## config.mk

```make
export PLATFORM = ihp-sg13g2
export DESIGN_NAME = mips_multicycle_control
export DESIGN_NICKNAME = d
export VERILOG_FILES = /design/src/rtl/mips_ctrl_pkg.sv /design/src/rtl/mips_ctrl_outdec.sv /design/src/rtl/mips_multicycle_control.sv
export SDC_FILE = /design/constraint.sdc
export NUM_CORES = 1
export LEC_CHECK = 0
export BUFFER_PORTS_ARGS = -buffer_cell sg13g2_buf_2
export CORE_AREA = 20 20 83 86
export DETAILED_ROUTE_END_ITERATION = 12
export DIE_AREA = 0 0 103 106
export PLACE_DENSITY_LB_ADDON = 0.3
export RECOVER_POWER = 50
export SETUP_SLACK_MARGIN = 0.3
export SKIP_LAST_GASP = 1
export SLEW_MARGIN = 20
export SYNTH_ARGS = -nofsm -noshare
export SYNTH_HDL_FRONTEND = slang
export SYNTH_SLANG_ARGS = --single-unit
```

## constraint.sdc

```tcl
create_clock -name clk -period 1.8 [get_ports clk]
set_clock_uncertainty 0.15 [all_clocks]
set_input_delay 0.36 -clock clk [delete_from_list [all_inputs] [get_ports clk]]
set_output_delay 0.36 -clock clk [all_outputs]
set_load 0.01 [all_outputs]
```

## src/rtl/mips_ctrl_pkg.sv

```systemverilog
// Shared definitions for the multicycle MIPS control path.
// Holds opcode / REGIMM constants, the opALU codes consumed by the
// ALU-control decoder, the main FSM state enum, mux-select constants,
// the control-word struct and small decode helper functions.
package mips_ctrl_pkg;

  // Primary opcodes (IR[31:26])
  localparam logic [5:0] OP_RTYPE  = 6'b000000;
  localparam logic [5:0] OP_REGIMM = 6'b000001;
  localparam logic [5:0] OP_J      = 6'b000010;
  localparam logic [5:0] OP_JAL    = 6'b000011;
  localparam logic [5:0] OP_BEQ    = 6'b000100;
  localparam logic [5:0] OP_ADDI   = 6'b001000;
  localparam logic [5:0] OP_ADDIU  = 6'b001001;
  localparam logic [5:0] OP_SLTI   = 6'b001010;
  localparam logic [5:0] OP_ANDI   = 6'b001100;
  localparam logic [5:0] OP_ORI    = 6'b001101;
  localparam logic [5:0] OP_XORI   = 6'b001110;
  localparam logic [5:0] OP_LUI    = 6'b001111;
  localparam logic [5:0] OP_LW     = 6'b100011;
  localparam logic [5:0] OP_SW     = 6'b101011;

  // REGIMM sub-ops (IR[20:16])
  localparam logic [4:0] RT_BGEZ   = 5'b00001;
  localparam logic [4:0] RT_BGEZAL = 5'b10001;

  // opALU codes shared with the ALU-control decoder
  localparam logic [3:0] ALU_ADD   = 4'b0000;
  localparam logic [3:0] ALU_SUB   = 4'b0001;
  localparam logic [3:0] ALU_AND   = 4'b0010;
  localparam logic [3:0] ALU_OR    = 4'b0100;
  localparam logic [3:0] ALU_XOR   = 4'b0101;
  localparam logic [3:0] ALU_RTYPE = 4'b0110;
  localparam logic [3:0] ALU_BGEZ  = 4'b0111;
  localparam logic [3:0] ALU_ADDU  = 4'b1000;
  localparam logic [3:0] ALU_LUI   = 4'b1001;
  localparam logic [3:0] ALU_SLTI  = 4'b1010;

  // Mux selects
  localparam logic [1:0] PCSRC_ALU    = 2'b00;
  localparam logic [1:0] PCSRC_ALUOUT = 2'b01;
  localparam logic [1:0] PCSRC_JUMP   = 2'b10;
  localparam logic [1:0] SRCB_RT      = 2'b00;
  localparam logic [1:0] SRCB_FOUR    = 2'b01;
  localparam logic [1:0] SRCB_IMM     = 2'b10;
  localparam logic [1:0] SRCB_IMM_SH2 = 2'b11;
  localparam logic [1:0] DST_RT       = 2'b00;
  localparam logic [1:0] DST_RD       = 2'b01;
  localparam logic [1:0] DST_RA       = 2'b10;
  localparam logic [1:0] M2R_ALUOUT   = 2'b00;
  localparam logic [1:0] M2R_MDR      = 2'b01;
  localparam logic [1:0] M2R_PC       = 2'b10;

  typedef enum logic [3:0] {
    S_FETCH    = 4'd0,
    S_DECODE   = 4'd1,
    S_MEM_ADDR = 4'd2,
    S_MEM_RD   = 4'd3,
    S_MEM_WB   = 4'd4,
    S_MEM_WR   = 4'd5,
    S_R_EXEC   = 4'd6,
    S_R_WB     = 4'd7,
    S_I_EXEC   = 4'd8,
    S_I_WB     = 4'd9,
    S_BRANCH   = 4'd10,
    S_JUMP     = 4'd11
  } state_t;

  typedef struct packed {
    logic       mem_read;
    logic       mem_write;
    logic       i_or_d;
    logic       ir_write;
    logic       pc_write;
    logic [1:0] pc_source;
    logic       alu_src_a;
    logic [1:0] alu_src_b;
    logic [3:0] op_alu;
    logic       reg_write;
    logic [1:0] reg_dst;
    logic [1:0] mem_to_reg;
    logic       illegal_op;
  } ctrl_t;

  // R-type funct codes the datapath implements
  function automatic logic funct_legal(input logic [5:0] funct);
    case (funct)
      6'b100000, 6'b100001, 6'b100010, 6'b100011, 6'b100100,
      6'b100101, 6'b100110, 6'b100111, 6'b101010, 6'b001011: funct_legal = 1'b1;
      default: funct_legal = 1'b0;
    endcase
  endfunction

  // DECODE dispatch; S_FETCH doubles as the "unsupported opcode" result
  function automatic state_t decode_next(input logic [5:0] opcode, input logic [4:0] rt);
    case (opcode)
      OP_LW, OP_SW: decode_next = S_MEM_ADDR;
      OP_RTYPE:     decode_next = S_R_EXEC;
      OP_BEQ:       decode_next = S_BRANCH;
      OP_REGIMM: begin
        if ((rt == RT_BGEZ) || (rt == RT_BGEZAL)) begin
          decode_next = S_BRANCH;
        end else begin
          decode_next = S_FETCH;
        end
      end
      OP_J, OP_JAL: decode_next = S_JUMP;
      OP_ADDI, OP_ADDIU, OP_ANDI, OP_ORI, OP_XORI, OP_SLTI, OP_LUI:
                    decode_next = S_I_EXEC;
      default:      decode_next = S_FETCH;
    endcase
  endfunction

  // opALU for the immediate-arithmetic group
  function automatic logic [3:0] iexec_op(input logic [5:0] opcode);
    case (opcode)
      OP_ADDI:  iexec_op = ALU_ADD;
      OP_ADDIU: iexec_op = ALU_ADDU;
      OP_ANDI:  iexec_op = ALU_AND;
      OP_ORI:   iexec_op = ALU_OR;
      OP_XORI:  iexec_op = ALU_XOR;
      OP_SLTI:  iexec_op = ALU_SLTI;
      OP_LUI:   iexec_op = ALU_LUI;
      default:  iexec_op = ALU_ADD;
    endcase
  endfunction

endpackage

```

## src/rtl/mips_ctrl_outdec.sv

```systemverilog
// Combinational control-word decoder for the multicycle MIPS FSM.
// Inputs : i_state (current FSM state), i_opcode/i_funct/i_rt (IR fields),
//          i_alu_zero/i_alu_sign (branch resolution), i_mem_ready.
// Output : o_ctrl, the full datapath control word for this cycle.
// Everything is a Moore decode of the state except ir_write/pc_write in
// FETCH (qualified by mem_ready) and the resolved branch pc_write.
module mips_ctrl_outdec
  import mips_ctrl_pkg::*;
(
  input  state_t     i_state,
  input  logic [5:0] i_opcode,
  input  logic [5:0] i_funct,
  input  logic [4:0] i_rt,
  input  logic       i_alu_zero,
  input  logic       i_alu_sign,
  input  logic       i_mem_ready,
  output ctrl_t      o_ctrl
);

  // Decode state (plus IR fields where the spec needs them) into the control word
  always_comb begin
    o_ctrl = '0;
    case (i_state)
      S_FETCH: begin
        o_ctrl.mem_read  = 1'b1;
        o_ctrl.alu_src_b = SRCB_FOUR;
        o_ctrl.op_alu    = ALU_ADD;
        o_ctrl.pc_source = PCSRC_ALU;
        o_ctrl.ir_write  = i_mem_ready;
        o_ctrl.pc_write  = i_mem_ready;
      end
      S_DECODE: begin
        // Branch target precomputed into ALUOut
        o_ctrl.alu_src_b  = SRCB_IMM_SH2;
        o_ctrl.op_alu     = ALU_ADD;
        o_ctrl.illegal_op = (decode_next(i_opcode, i_rt) == S_FETCH);
      end
      S_MEM_ADDR: begin
        o_ctrl.alu_src_a = 1'b1;
        o_ctrl.alu_src_b = SRCB_IMM;
        o_ctrl.op_alu    = ALU_ADD;
      end
      S_MEM_RD: begin
        o_ctrl.mem_read = 1'b1;
        o_ctrl.i_or_d   = 1'b1;
      end
      S_MEM_WB: begin
        o_ctrl.reg_write  = 1'b1;
        o_ctrl.reg_dst    = DST_RT;
        o_ctrl.mem_to_reg = M2R_MDR;
      end
      S_MEM_WR: begin
        o_ctrl.mem_write = 1'b1;
        o_ctrl.i_or_d    = 1'b1;
      end
      S_R_EXEC: begin
        o_ctrl.alu_src_a  = 1'b1;
        o_ctrl.alu_src_b  = SRCB_RT;
        o_ctrl.op_alu     = ALU_RTYPE;
        o_ctrl.illegal_op = ~funct_legal(i_funct);
      end
      S_R_WB: begin
        o_ctrl.reg_write  = 1'b1;
        o_ctrl.reg_dst    = DST_RD;
        o_ctrl.mem_to_reg = M2R_ALUOUT;
      end
      S_I_EXEC: begin
        o_ctrl.alu_src_a = 1'b1;
        o_ctrl.alu_src_b = SRCB_IMM;
        o_ctrl.op_alu    = iexec_op(i_opcode);
      end
      S_I_WB: begin
        o_ctrl.reg_write  = 1'b1;
        o_ctrl.reg_dst    = DST_RT;
        o_ctrl.mem_to_reg = M2R_ALUOUT;
      end
      S_BRANCH: begin
        o_ctrl.alu_src_a = 1'b1;
        o_ctrl.alu_src_b = SRCB_RT;
        o_ctrl.pc_source = PCSRC_ALUOUT;
        if (i_opcode == OP_BEQ) begin
          o_ctrl.op_alu   = ALU_SUB;
          o_ctrl.pc_write = i_alu_zero;
        end else begin
          o_ctrl.op_alu   = ALU_BGEZ;
          o_ctrl.pc_write = ~i_alu_sign;
        end
        // bgezal links whether or not the branch is taken
        if ((i_opcode == OP_REGIMM) && (i_rt == RT_BGEZAL)) begin
          o_ctrl.reg_write  = 1'b1;
          o_ctrl.reg_dst    = DST_RA;
          o_ctrl.mem_to_reg = M2R_PC;
        end else begin
          o_ctrl.reg_write  = 1'b0;
        end
      end
      S_JUMP: begin
        o_ctrl.pc_write  = 1'b1;
        o_ctrl.pc_source = PCSRC_JUMP;
        if (i_opcode == OP_JAL) begin
          o_ctrl.reg_write  = 1'b1;
          o_ctrl.reg_dst    = DST_RA;
          o_ctrl.mem_to_reg = M2R_PC;
        end else begin
          o_ctrl.reg_write  = 1'b0;
        end
      end
      default: begin
        o_ctrl = '0;
      end
    endcase
  end

endmodule

```

## src/rtl/mips_multicycle_control.sv

```systemverilog
// Main control FSM of the multicycle MIPS core.
// Ports: clk/rst_n (async active-low reset); IR fields opcode, funct, rt;
// ALU flags alu_zero/alu_sign; mem_ready handshake. Outputs are the
// datapath control word (memory requests, IR/PC/register enables, mux
// selects, op_alu), the illegal_op pulse and state_dbg.
// The state register and next-state logic live here; the control word
// comes from mips_ctrl_outdec.
module mips_multicycle_control #(
  parameter int OPALU_W = 4,
  parameter int STATE_W = 4
) (
  input  logic               clk,
  input  logic               rst_n,
  input  logic [5:0]         opcode,
  input  logic [5:0]         funct,
  input  logic [4:0]         rt,
  input  logic               alu_zero,
  input  logic               alu_sign,
  input  logic               mem_ready,
  output logic               mem_read,
  output logic               mem_write,
  output logic               i_or_d,
  output logic               ir_write,
  output logic               pc_write,
  output logic [1:0]         pc_source,
  output logic               alu_src_a,
  output logic [1:0]         alu_src_b,
  output logic [OPALU_W-1:0] op_alu,
  output logic               reg_write,
  output logic [1:0]         reg_dst,
  output logic [1:0]         mem_to_reg,
  output logic               illegal_op,
  output logic [STATE_W-1:0] state_dbg
);
  import mips_ctrl_pkg::*;

  state_t r_state;
  state_t w_next;
  ctrl_t  w_ctrl;

  // State register; reset forces FETCH immediately
  always_ff @(posedge clk or negedge rst_n) begin
    if (!rst_n) begin
      r_state <= S_FETCH;
    end else begin
      r_state <= w_next;
    end
  end

  // Next-state logic; illegal opcode/funct and unreachable codes go to FETCH
  always_comb begin
    w_next = S_FETCH;
    case (r_state)
      S_FETCH:    w_next = mem_ready ? S_DECODE : S_FETCH;
      S_DECODE:   w_next = decode_next(opcode, rt);
      S_MEM_ADDR: w_next = (opcode == OP_SW) ? S_MEM_WR : S_MEM_RD;
      S_MEM_RD:   w_next = mem_ready ? S_MEM_WB : S_MEM_RD;
      S_MEM_WB:   w_next = S_FETCH;
      S_MEM_WR:   w_next = mem_ready ? S_FETCH : S_MEM_WR;
      S_R_EXEC:   w_next = funct_legal(funct) ? S_R_WB : S_FETCH;
      S_R_WB:     w_next = S_FETCH;
      S_I_EXEC:   w_next = S_I_WB;
      S_I_WB:     w_next = S_FETCH;
      S_BRANCH:   w_next = S_FETCH;
      S_JUMP:     w_next = S_FETCH;
      default:    w_next = S_FETCH;
    endcase
  end

  mips_ctrl_outdec u_outdec (
    .i_state     (r_state),
    .i_opcode    (opcode),
    .i_funct     (funct),
    .i_rt        (rt),
    .i_alu_zero  (alu_zero),
    .i_alu_sign  (alu_sign),
    .i_mem_ready (mem_ready),
    .o_ctrl      (w_ctrl)
  );

  assign mem_read   = w_ctrl.mem_read;
  assign mem_write  = w_ctrl.mem_write;
  assign i_or_d     = w_ctrl.i_or_d;
  // Architectural writes are blocked while reset is held, even if mem_ready is high
  assign ir_write   = w_ctrl.ir_write  & rst_n;
  assign pc_write   = w_ctrl.pc_write  & rst_n;
  assign reg_write  = w_ctrl.reg_write & rst_n;
  assign pc_source  = w_ctrl.pc_source;
  assign alu_src_a  = w_ctrl.alu_src_a;
  assign alu_src_b  = w_ctrl.alu_src_b;
  assign op_alu     = OPALU_W'(w_ctrl.op_alu);
  assign reg_dst    = w_ctrl.reg_dst;
  assign mem_to_reg = w_ctrl.mem_to_reg;
  assign illegal_op = w_ctrl.illegal_op;
  assign state_dbg  = STATE_W'(r_state);

endmodule

```

* After elaboration in Yosys (flattened, before gate mapping)
Cells that the tools add are included.
Widths: inputs -> output; s select.
** Word-level totals
- Register bits :: 4
- Bits in latches :: 0
- RAM bits :: 0
- ROM bits :: 0
- Bits of input ports :: 22
- Logic and storage cells :: 81
- Memories kept :: 0
** Operators by class
- Add/subtract/negate cells :: 0
- $mul :: 0
- Divide/modulo/power cells :: 0
- Order comparisons :: 0
- Equal/unequal tests :: 36
- Shift-type cells :: 0
- Multiplexer cells :: 27
- Bitwise operators :: 5
- Reduce and logical (&&, ||, !) cells :: 12
** Operators by type and width (count)
- $eq 6x6->1 const B :: 11
- $eq 6x4->1 const B :: 8
- $pmux 4 s6 :: 2
- $pmux 6 s6 :: 1
- $pmux 4 s7 :: 1
- $pmux 5 s5 :: 1
- $eq 4x3->1 const B :: 4
- $eq 4x4->1 const B :: 4
- $mux 4 :: 4
- $mux 3 :: 5
- $eq 6x2->1 const B :: 2
- $mux 1 :: 11
- $reduce_or 10->1 :: 1
- $pmux 3 s3 :: 1
- $eq 4x2->1 const B :: 2
- $logic_not 4->1 :: 2
- $reduce_or 2->1 :: 4
- $reduce_or 7->1 :: 1
- $eq 6x1->1 const B :: 1
- $eq 6x3->1 const B :: 1
- $logic_not 6->1 :: 1
- $eq 5x1->1 const B :: 1
- $eq 5x5->1 const B :: 1
- $eq 4x1->1 const B :: 1
- 6 further kinds :: 9

* Logic depth before layout (Yosys ltp)
Gate-level depths: netlist of run 1.
- Word-level depth :: 7
- Depth in mapped cells :: 6
- Mapped depth without buffers :: 5

* Cells and area by module
From an unflattened synthesis of run 1, not the netlist that was laid out.
** Unflattened totals
- Cells, all modules :: 150
- Area total of the unflattened synthesis :: 1605.6 µm²
** Modules (own cells, without submodules)
- mips_ctrl_outdec :: instances 1, cells an instance 88, area each 865.4 µm², seq. area each 0.0 µm²
- mips_multicycle_control :: instances 1, cells an instance 62, area each 740.2 µm², seq. area each 196.0 µm²

* Worst setup path before layout of run 1
Ideal clock, no wire load.
- Kind :: input-to-output
- Start point :: in opcode[1]
- End point :: out pc_write
- Arrival :: 0.996 ns
- Required time :: 1.290 ns
- Path slack :: 0.294 ns
- Stages :: 6
- Buffers on the path :: 1
- Cell sequence :: buf_16 -> nor2_2 -> and4_2 -> mux2_1 -> a22oi_1 -> nor2_1
** On the way
- Longest elaborated chain between the ends :: 4
** RTL lines
- start, declared :: RTL line mips_multicycle_control.sv:14 : input logic [5:0] opcode,
- $eq 6x3->1 :: RTL line mips_ctrl_outdec.sv:81 : if (i_opcode == OP_BEQ) begin
- $mux 1 :: RTL line mips_ctrl_outdec.sv:81
- $pmux 3 s3 :: RTL line mips_ctrl_outdec.sv:23 : case (i_state)
- $and 1x1->1 :: RTL line mips_multicycle_control.sv:86 : assign pc_write = w_ctrl.pc_write & rst_n;
- end, declared :: RTL line mips_multicycle_control.sv:24 : output logic pc_write,
Every way passes these cells.

* Worst setup path after layout of run 1
- Start point :: reg r_state[0], in the netlist state_dbg[0]
- End point :: out pc_write
** On the way
- Longest elaborated chain between the ends :: 3
- Elaborated cells on any way between the ends :: 5
- Those cells by class :: eq/ne (2); mux (1); bitwise (1); reduce/logical (1)
** RTL lines
- start, declared :: RTL line mips_multicycle_control.sv:37 : state_t r_state;
- start signal, assigned :: RTL line mips_multicycle_control.sv:46 : r_state <= w_next;
- $eq 4x4->1 or $logic_not 4->1 (tied branches) :: RTL line mips_ctrl_outdec.sv:23
- $pmux 3 s3 * :: RTL line mips_ctrl_outdec.sv:23
- $and 1x1->1 * :: RTL line mips_multicycle_control.sv:86
Every way passes the cells marked *; elsewhere a longest branch is shown, timed or not.

==> flow_summary.json, run 1 <==
{
  "largest_reg_flops": 4,
  "area_growth_pct": 51.3,
  "synth-seq-cells": 4,
  "maxSlewHeadroom": 0.927,
  "p_seq_frac": 0.237,
  "crit_required_ns": 1.29,
  "fin_tns_setup_ns": 0,
  "p_per_area_nw_per_um2": 403,
  "first_iter_violations": 95,
  "synth_area_leaders": "dfrbpq_1, nor2_1, o21ai_1",
  "fill_cells": 253,
  "internal_power_uw": 484,
  "crit_fanout": 7,
  "die_height_um": 106,
  "die-area_um2": 10900,
  "cts_made_buffers": 3,
  "p_leak_uw": 0.106,
  "synth_fp_nets": 158,
  "path_clk_slew_ns": 0.03,
  "taps": 0,
  "drv_cap": 0,
  "cp-end-kind": "output pin",
  "wl_metal2_mm": 2.60,
  "clock_sinks": 4,
  "p_sw_frac": 0.462,
  "grt_overflow": 0,
  "num_rows": 16,
  "p_clk_frac": 0.061,
  "status": "completed",
  "worstMarginPinSlew_ns": 0.182,
  "nets": 230,
  "wl_per_cell_um": 24.1,
  "p_total_uw": 900,
  "final_area_um2": 2230,
  "numPortBuffers": 45,
  "cts_buffer_depth": 2,
  "wl_mm": 4.97,
  "htreeDepth": 1,
  "routed-wl-metal4_um": 292,
  "first_global_vias": 1196,
  "netlist_area_um2": 1480,
  "synth_top_area_share": 0.133,
  "diodes": 0,
  "ant_nets": 0,
  "initial_utilization": 0.391,
  "path_buf_inv": 2,
  "wl_metal3_mm": 2.08,
  "place_area_um2": 1850,
  "setup_viol": 0,
  "drive_gt1_frac": 0.374,
  "pwr-share-comb": 0.702,
  "post-route-util": 0.591,
  "slowest_delay_ns": 0.26,
  "top_layer": "Metal4",
  "cts_tree": "built",
  "critPathKind": "flop to output pin",
  "avgSynthCellArea_um2": 10.8,
  "grt_pass1_wl_mm": 7.40,
  "yosysTopAreaCell": "dfrbpq_1",
  "grt_max_degree": 9,
  "drt_first_pass_iters": 4,
  "yosys_warnings": 1,
  "antenna_found_initial": 0,
  "hpwl_mm": 3.87,
  "crit_chain": "buf_1, nand2_1, o21ai_1, a22oi_1, nor2_1, buf_2",
  "drv_fanout": 0,
  "vias_per_cell": 6.06,
  "period_minus_slack_ns": 1.65,
  "routabilityCongestion": 0.521,
  "fp.coreArea_um2": 3770,
  "hold_ws_ns": 0.340,
  "vdd_drop_max_uv": 1840,
  "r2r_slack_ns": 0.57,
  "critPathArrivalTime_ns": 1.14,
  "start_kind": "flop",
  "synthDistinctLibCells": 33,
  "drcViolationCount": 0,
  "die_w_um": 103,
  "synth-seq-area-share": 0.133,
  "cp_top_family": "buffers and inverters",
  "pin_count": 46,
  "clockRootBuffer": "buf_2",
  "max_freq_ghz": 0.606,
  "syn_inst": 136,
  "slew_violations": 0,
  "fin_crit_sh": 0.917,
  "crit_slowest_cell": "dfrbpq_1",
  "track_usage": 0.0606,
  "insertion_delay_ns": 0.14,
  "switchingPower_uw": 416,
  "vias": 1249,
  "rsz0062_at_grt": "true",
  "hold_viol": 0,
  "hold_class": "flop to flop",
  "ctsHoldBuffers": 0
}
-- worst min-delay path, stage by stage (launching register included) --
cell	delay, ns
dfrbpq_1	0.22
inv_2	0.07
nand3_1	0.07
nand4_1	0.06
-- path summary, 6_finish.rpt --
kind | start | cells past startpoint | to
setup reg to reg | state_dbg[0] | 5 | state_dbg[3]
setup / recovery | state_dbg[0] | 6 | pc_write
max in group asynchronous | rst_n | 1 | state_dbg[1]
hold / removal | state_dbg[2] | 3 | state_dbg[0]
min in group asynchronous | rst_n | 1 | state_dbg[0]
hold reg to reg | state_dbg[2] | 3 | state_dbg[0]
-- cell type report --
class | count | area, um^2 | share of cell area
multi-input cells | 114 | 1180 | 0.528
repair buffers | 74 | 758 | 0.340
clock buffers | 3 | 27.2 | 0.0122
flip-flops and latches | 4 | 198 | 0.0886
inverters | 11 | 70.8 | 0.0317
-- per-layer routing --
metal | vias up | global-route usage
Metal1 | 617 | -
Metal4 | 0 | 0.000460
Metal3 | 65 | 0.0915
Metal5 | - | 0
Metal2 | 567 | 0.161
-- power groups by stage --
stage	logic, uW	registers [uW]	clock network [uW]
floorplan	357	196	0
global placement	563	209	0
detailed placement	568	211	0
CTS	613	212	55.9
global route	696	217	63.8
finish	632	213	54.8
-- per-stage QoR --
| stage | setup slack, ns | cells |
|---|---|---|
| after floorplan | 0.305 | 136 |
| after global placement | 0.133 | 183 |
| after detailed placement | 0.104 | 183 |
| after CTS | 0.210 | 196 |
| after global routing | 0.0511 | 206 |
| final | 0.149 | 206 |
-- placed cells by master (no fill, tap or decap), types with 3 or more instances in the layout --
cell      netlist  final
inv_2           0      3
nand2_1        10      6
buf_4           1      3
buf_16          1      3
nand4_1         4      4
a21oi_1         8      6
a22oi_1         4      4
inv_1          10      7
nand2_2         1      5
dfrbpq_1        4      3
nor2_1         18     14
o21ai_1        13     13
nand3_1         6      6
nor2b_2         0      3
nor3_1          9      8
nor4_1          3      3
nand2b_1        9      8
buf_2           3     41
buf_1           2     29
nor2_2          3      7
and4_1          3      3
-- logic make-up after synthesis --
group / count (synthesis) / share of synthesized area
and+or+nand+nor: 83 / 0.535
AOI/OAI and AO/OA: 27 / 0.177
buffers and inverters: 18 / 0.113
DFF: 4 / 0.133
xor gates and xnor gates: 3 / 0.0295
muxes: 1 / 0.0123
-- cell usage after synthesis --
master,n
nor2_1,18
o21ai_1,13
inv_1,10
nand2_1,10
nand2b_1,9
nor3_1,9
a21oi_1,8
nand3_1,6
nor2b_1,5
a22oi_1,4
dfrbpq_1,4
nand4_1,4
and2_1,3
and4_1,3
buf_2,3
nor2_2,3
nor4_1,3
and3_1,2
buf_1,2
nor4_2,2
or2_1,2
xnor2_1,2
a21o_1,1
a221oi_1,1
and4_2,1
buf_16,1
buf_4,1
inv_4,1
mux2_1,1
nand2_2,1
nor3_2,1
or3_1,1
xor2_1,1
-- timing repair --
item,in CTS,in global routing
pin swaps,16,13
endpoints found under the setup margin,11,10
hold endpoints to repair,0,0
cloned,0,0
setup buffers,10,10
resized for setup,20,20
Power figures use the tool's default switching activity.
==> run 2, diff against run 1 <==
CAP_MARGIN = 10   (was default)
SETUP_SLACK_MARGIN = 0.1   (was 0.3)
==> run 2 against run 1 <==
Net effect:
- setup slack got worse by 0.021 ns
- via count decreased by 11%
- global-route usage decreased by 0.54 points
- register-to-register slack about the same
- count of clock-buffer cells in the layout unchanged
- cell count decreased by 9.2%
- flip-flop and latch count unchanged
==> flow_summary.json, run 2 (same netlist as run 1, synthesis figures left out) <==
{
  "dp_cells": 184,
  "ctsHoldBuffers": 0,
  "die-area_um2": 10900,
  "cts_made_buffers": 3,
  "wl_metal2_mm": 2.38,
  "drv_cap": 0,
  "p_per_area_nw_per_um2": 431,
  "pin_count": 46,
  "slew_violations": 0,
  "place_area_um2": 1850,
  "htreeDepth": 1,
  "routed-wl-metal4_um": 142,
  "p_clk_frac": 0.067,
  "clock_sinks": 4,
  "ant_nets": 0,
  "diodes": 0,
  "hold_ws_ns": 0.356,
  "place_ws_ns": 0.110,
  "taps": 0,
  "cts_tree": "built",
  "layout_commonest_cell": "buf_2",
  "timing.final.ws_setup_ns": 0.128,
  "drcViolationCount": 0,
  "start_kind": "input port",
  "status": "completed",
  "hold_viol": 0,
  "switchingPower_uw": 383,
  "period_minus_slack_ns": 1.67,
  "crit_fanout": 7,
  "initial_utilization": 0.391,
  "vias_per_cell": 5.91,
  "internal_power_uw": 424,
  "p_leak_uw": 0.122,
  "largest_reg_flops": 4,
  "final_cells": 187,
  "wl_per_cell_um": 23.6,
  "fin_crit_sh": 0.929,
  "p_sw_frac": 0.475,
  "critPathArrivalTime_ns": 1.16,
  "area_growth_pct": 26.9,
  "nets": 211,
  "p_seq_frac": 0.251,
  "crit_required_ns": 1.29,
  "drt_first_pass_iters": 4,
  "track_usage": 0.0552,
  "hpwl_mm": 3.82,
  "rsz0062_at_grt": "true",
  "clockRootBuffer": "buf_2",
  "maxSlewHeadroom": 0.924,
  "first_global_vias": 1137,
  "drv_fanout": 0,
  "hold_class": "input port to asynchronous set/reset pin",
  "pwr-share-comb": 0.682,
  "numPortBuffers": 45,
  "critPathKind": "input port to output pin",
  "cts_buffer_depth": 2,
  "worstMarginPinSlew_ns": 0.191,
  "first_iter_violations": 86,
  "vdd_drop_max_uv": 1570,
  "grt_overflow": 0,
  "num_rows": 16,
  "final_area_um2": 1870,
  "antenna_found_initial": 0,
  "mostFrequentLayoutCells": "buf_2, buf_1, nor2_1",
  "max_freq_ghz": 0.598,
  "routabilityCongestion": 0.520,
  "setup_viol": 0,
  "vias": 1106,
  "cp-end-kind": "output pin",
  "path_clk_slew_ns": 0.03,
  "grt_max_degree": 9,
  "drive_gt1_frac": 0.273,
  "die_w_um": 103,
  "grt_pass1_wl_mm": 6.79,
  "fin_tns_setup_ns": 0,
  "wl_metal3_mm": 1.89,
  "wl_mm": 4.41,
  "fp.coreArea_um2": 3770,
  "insertion_delay_ns": 0.14,
  "die_height_um": 106
}
## run 2: cell count changes in the layout (fill, tap and decap cells not counted), sizes merged
cell,before,now
buf,77,58
## run 2: repair_timing
item	CTS	global route
setup buffers	0	0
gates resized for setup	0	4
endpoints found under the setup margin	0	3
## run 2: worst paths after layout
kind	end	startpoint	slack [ns]	cells after the start
worst max-delay path	pc_write	opcode[1]	0.13	7
worst min-delay path	state_dbg[3]	rst_n	0.36	1
worst max register to register	state_dbg[3]	state_dbg[3]	0.57	6
worst min register to register	state_dbg[0]	state_dbg[2]	0.36	3
max in group asynchronous	state_dbg[2]	rst_n	1.12	1
min in group clk	state_dbg[0]	state_dbg[2]	0.36	3
## run 2: area by class of cell
class	count	area, um^2
fill	266	1900
multi-input combinational	114	1120
timing repair buffer	55	464
sequential	4	196
inverter	11	61.7
clock buffer	3	27.2
## run 2: critical path, stage by stage
cell and delay (ns):
buf_2 0.10, nor2_2 0.09, and4_2 0.23, mux2_1 0.17, a22oi_1 0.08, nor2_1 0.05
buf_2 0.08
## run 2: metrics by stage
| stage | util | total power, uW |
|---|---|---|
| after floorplan | - | 553 |
| after global placement | 0.491 | 769 |
| after detailed placement | 0.491 | 778 |
| after CTS | 0.499 | 834 |
| after global routing | 0.496 | 879 |
| final | 0.496 | 807 |
## run 2: per-layer routing
layer | track usage | part of all wire
Metal2 | 0.140 | 0.54
Metal3 | 0.0882 | 0.43
Metal4 | 0 | 0.032
Metal5 | 0 | 0
## run 2: power groups by stage
stage,Clock (uW),Combinational [uW],Sequential [uW]
2_1_floorplan,0,357,196
3_3_place_gp,0,563,206
3_5_place_dp,0,571,206
4_1_cts,54.4,574,205
5_1_grt,62.2,608,209
6_report,54.1,551,202
==> run 3, diff against run 2 <==
PLACE_DENSITY = 0.76   (was default)
PLACE_DENSITY_LB_ADDON = default   (was 0.3)
==> run 3 against run 2 <==
Net effect:
- core utilization is 0.72 points higher
- sequential power grew 4%
- setup slack improved by 0.019 ns
- combinational power rose by 0.7%
- global-route usage up 0.13 points
- cell count grew 1.1%
- clock power down 2%
- sequential share of layout area decreased by 0.15 points
- maximum frequency is 1.2% higher
- critical path depth stayed put
==> flow_summary.json, run 3 (same netlist as run 1, synthesis figures left out) <==
{
  "layout_commonest_cell": "buf_2",
  "routed-wl-metal4_um": 165,
  "pin_count": 46,
  "vias": 1106,
  "wl_per_cell_um": 23.9,
  "worstMarginPinSlew_ns": 0.200,
  "ant_nets": 0,
  "hold_class": "flop to flop",
  "initial_utilization": 0.391,
  "insertion_delay_ns": 0.13,
  "maxSlewHeadroom": 0.920,
  "hold_start": "state_dbg[1]",
  "first_global_vias": 1089,
  "largest_reg_flops": 4,
  "critPathLaunch": "opcode[0]",
  "antenna_found_initial": 0,
  "first_iter_violations": 71,
  "diodes": 0,
  "hold_viol": 0,
  "cp-endpoint": "pc_write",
  "p_leak_uw": 0.122,
  "setup_viol": 0,
  "grt_overflow": 0,
  "path_clk_slew_ns": 0.03,
  "htreeDepth": 1,
  "drv_cap": 0,
  "p_sw_frac": 0.473,
  "grt_pass1_wl_mm": 6.93,
  "fin_crit_sh": 0.918,
  "switchingPower_uw": 388,
  "fill_cells": 257,
  "fp.coreArea_um2": 3770,
  "top_layer": "Metal4",
  "wl_metal3_mm": 1.81,
  "vias_per_cell": 5.85,
  "grt_max_degree": 9,
  "cts_made_buffers": 3,
  "pwr-share-comb": 0.677,
  "status": "completed",
  "regToRegEndpoint": "state_dbg[2]",
  "slew_violations": 0,
  "drt_first_pass_iters": 5,
  "numPortBuffers": 45,
  "p_seq_frac": 0.258,
  "crit_fanout": 8,
  "crit_required_ns": 1.29,
  "die_w_um": 103,
  "num_rows": 16,
  "nets": 213,
  "p_per_area_nw_per_um2": 431,
  "period_minus_slack_ns": 1.65,
  "regToRegStartpoint": "state_dbg[1]",
  "hpwl_mm": 3.89,
  "critPathArrivalTime_ns": 1.14,
  "start_kind": "input port",
  "critPathKind": "input port to output pin",
  "fin_tns_setup_ns": 0,
  "reg2reg_depth": 5,
  "drive_gt1_frac": 0.291,
  "taps": 0,
  "place_area_um2": 1850,
  "mostFrequentLayoutCells": "buf_2, buf_1, nor2_1",
  "wl_metal2_mm": 2.53,
  "drcViolationCount": 0,
  "final_area_um2": 1900,
  "r2r_slack_ns": 0.57,
  "max_freq_ghz": 0.605,
  "die_height_um": 106,
  "multi_input_area_um2": 1130,
  "track_usage": 0.0564,
  "die-area_um2": 10900,
  "ctsHoldBuffers": 0,
  "cts_buffer_depth": 2,
  "wl_mm": 4.51,
  "routabilityCongestion": 0.552,
  "cts_tree": "built",
  "cp-end-kind": "output pin",
  "clockRootBuffer": "buf_2",
  "area_growth_pct": 28.8,
  "p_clk_frac": 0.065,
  "vdd_drop_max_uv": 2320,
  "rsz0062_at_grt": "true",
  "internal_power_uw": 431,
  "seq_area_um2": 196,
  "clock_sinks": 4,
  "drv_fanout": 0
}
-- run 3: changes by cell type in the layout (fill, tap and decap cells not counted), sizes merged --
cell	change
buf	+2
-- run 3: repair_timing --
item,in CTS,in global routing
setup endpoints to repair,0,4
gates resized for setup,0,6
setup buffers,0,3
-- run 3: how the worst min path moves through the flow --
stage | endpoint | slack (ns) | cells past startpoint
6_report | state_dbg[3] | 0.32 | 3
5_1_grt | state_dbg[0] | 0.35 | 1
4_1_cts | state_dbg[0] | 0.29 | 1
3_5_place_dp | state_dbg[3] | 0.31 | 3
3_3_place_gp | state_dbg[3] | 0.31 | 3
2_1_floorplan | state_dbg[2] | 0.27 | 2
-- run 3: through the flow --
step / power, uW / hold WS [ns] / setup slack (ns) / std cells / util
final: 819 / 0.322 / 0.147 / 189 / 0.503
after global routing: 889 / 0.351 / 0.0909 / 189 / 0.503
after floorplan: 553 / 0.266 / 0.294 / 136 / -
after global placement: 763 / 0.311 / 0.132 / 183 / 0.490
after CTS: 826 / 0.289 / 0.114 / 186 / 0.497
after detailed placement: 770 / 0.310 / 0.116 / 183 / 0.490
-- run 3: final cells by class --
| class | instances | area share |
|---|---|---|
| clock buffer | 3 | 0.0143 |
| inverter | 11 | 0.0353 |
| multi-input combinational | 114 | 0.594 |
| sequential | 4 | 0.103 |
| timing repair buffer | 57 | 0.253 |
-- run 3: worst max-delay path: stages --
cell	delay, ns
buf_2	0.10
nor2_2	0.08
and4_2	0.22
mux2_1	0.17
a22oi_1	0.08
nor2_1	0.05
buf_2	0.08
-- run 3: routing by layer --
metal   track usage  vias up
Metal5            0        -
Metal4            0        0
Metal3       0.0803       39
Metal2        0.157      485
Metal1            -      582
-- run 3: power groups by stage --
stage	clock network, uW	logic (uW)	registers (uW)
final	53.2	555	211
after global routing	60.9	611	217
after CTS	53.9	560	212
after detailed placement	0	557	212
after global placement	0	550	213
after floorplan	0	357	196
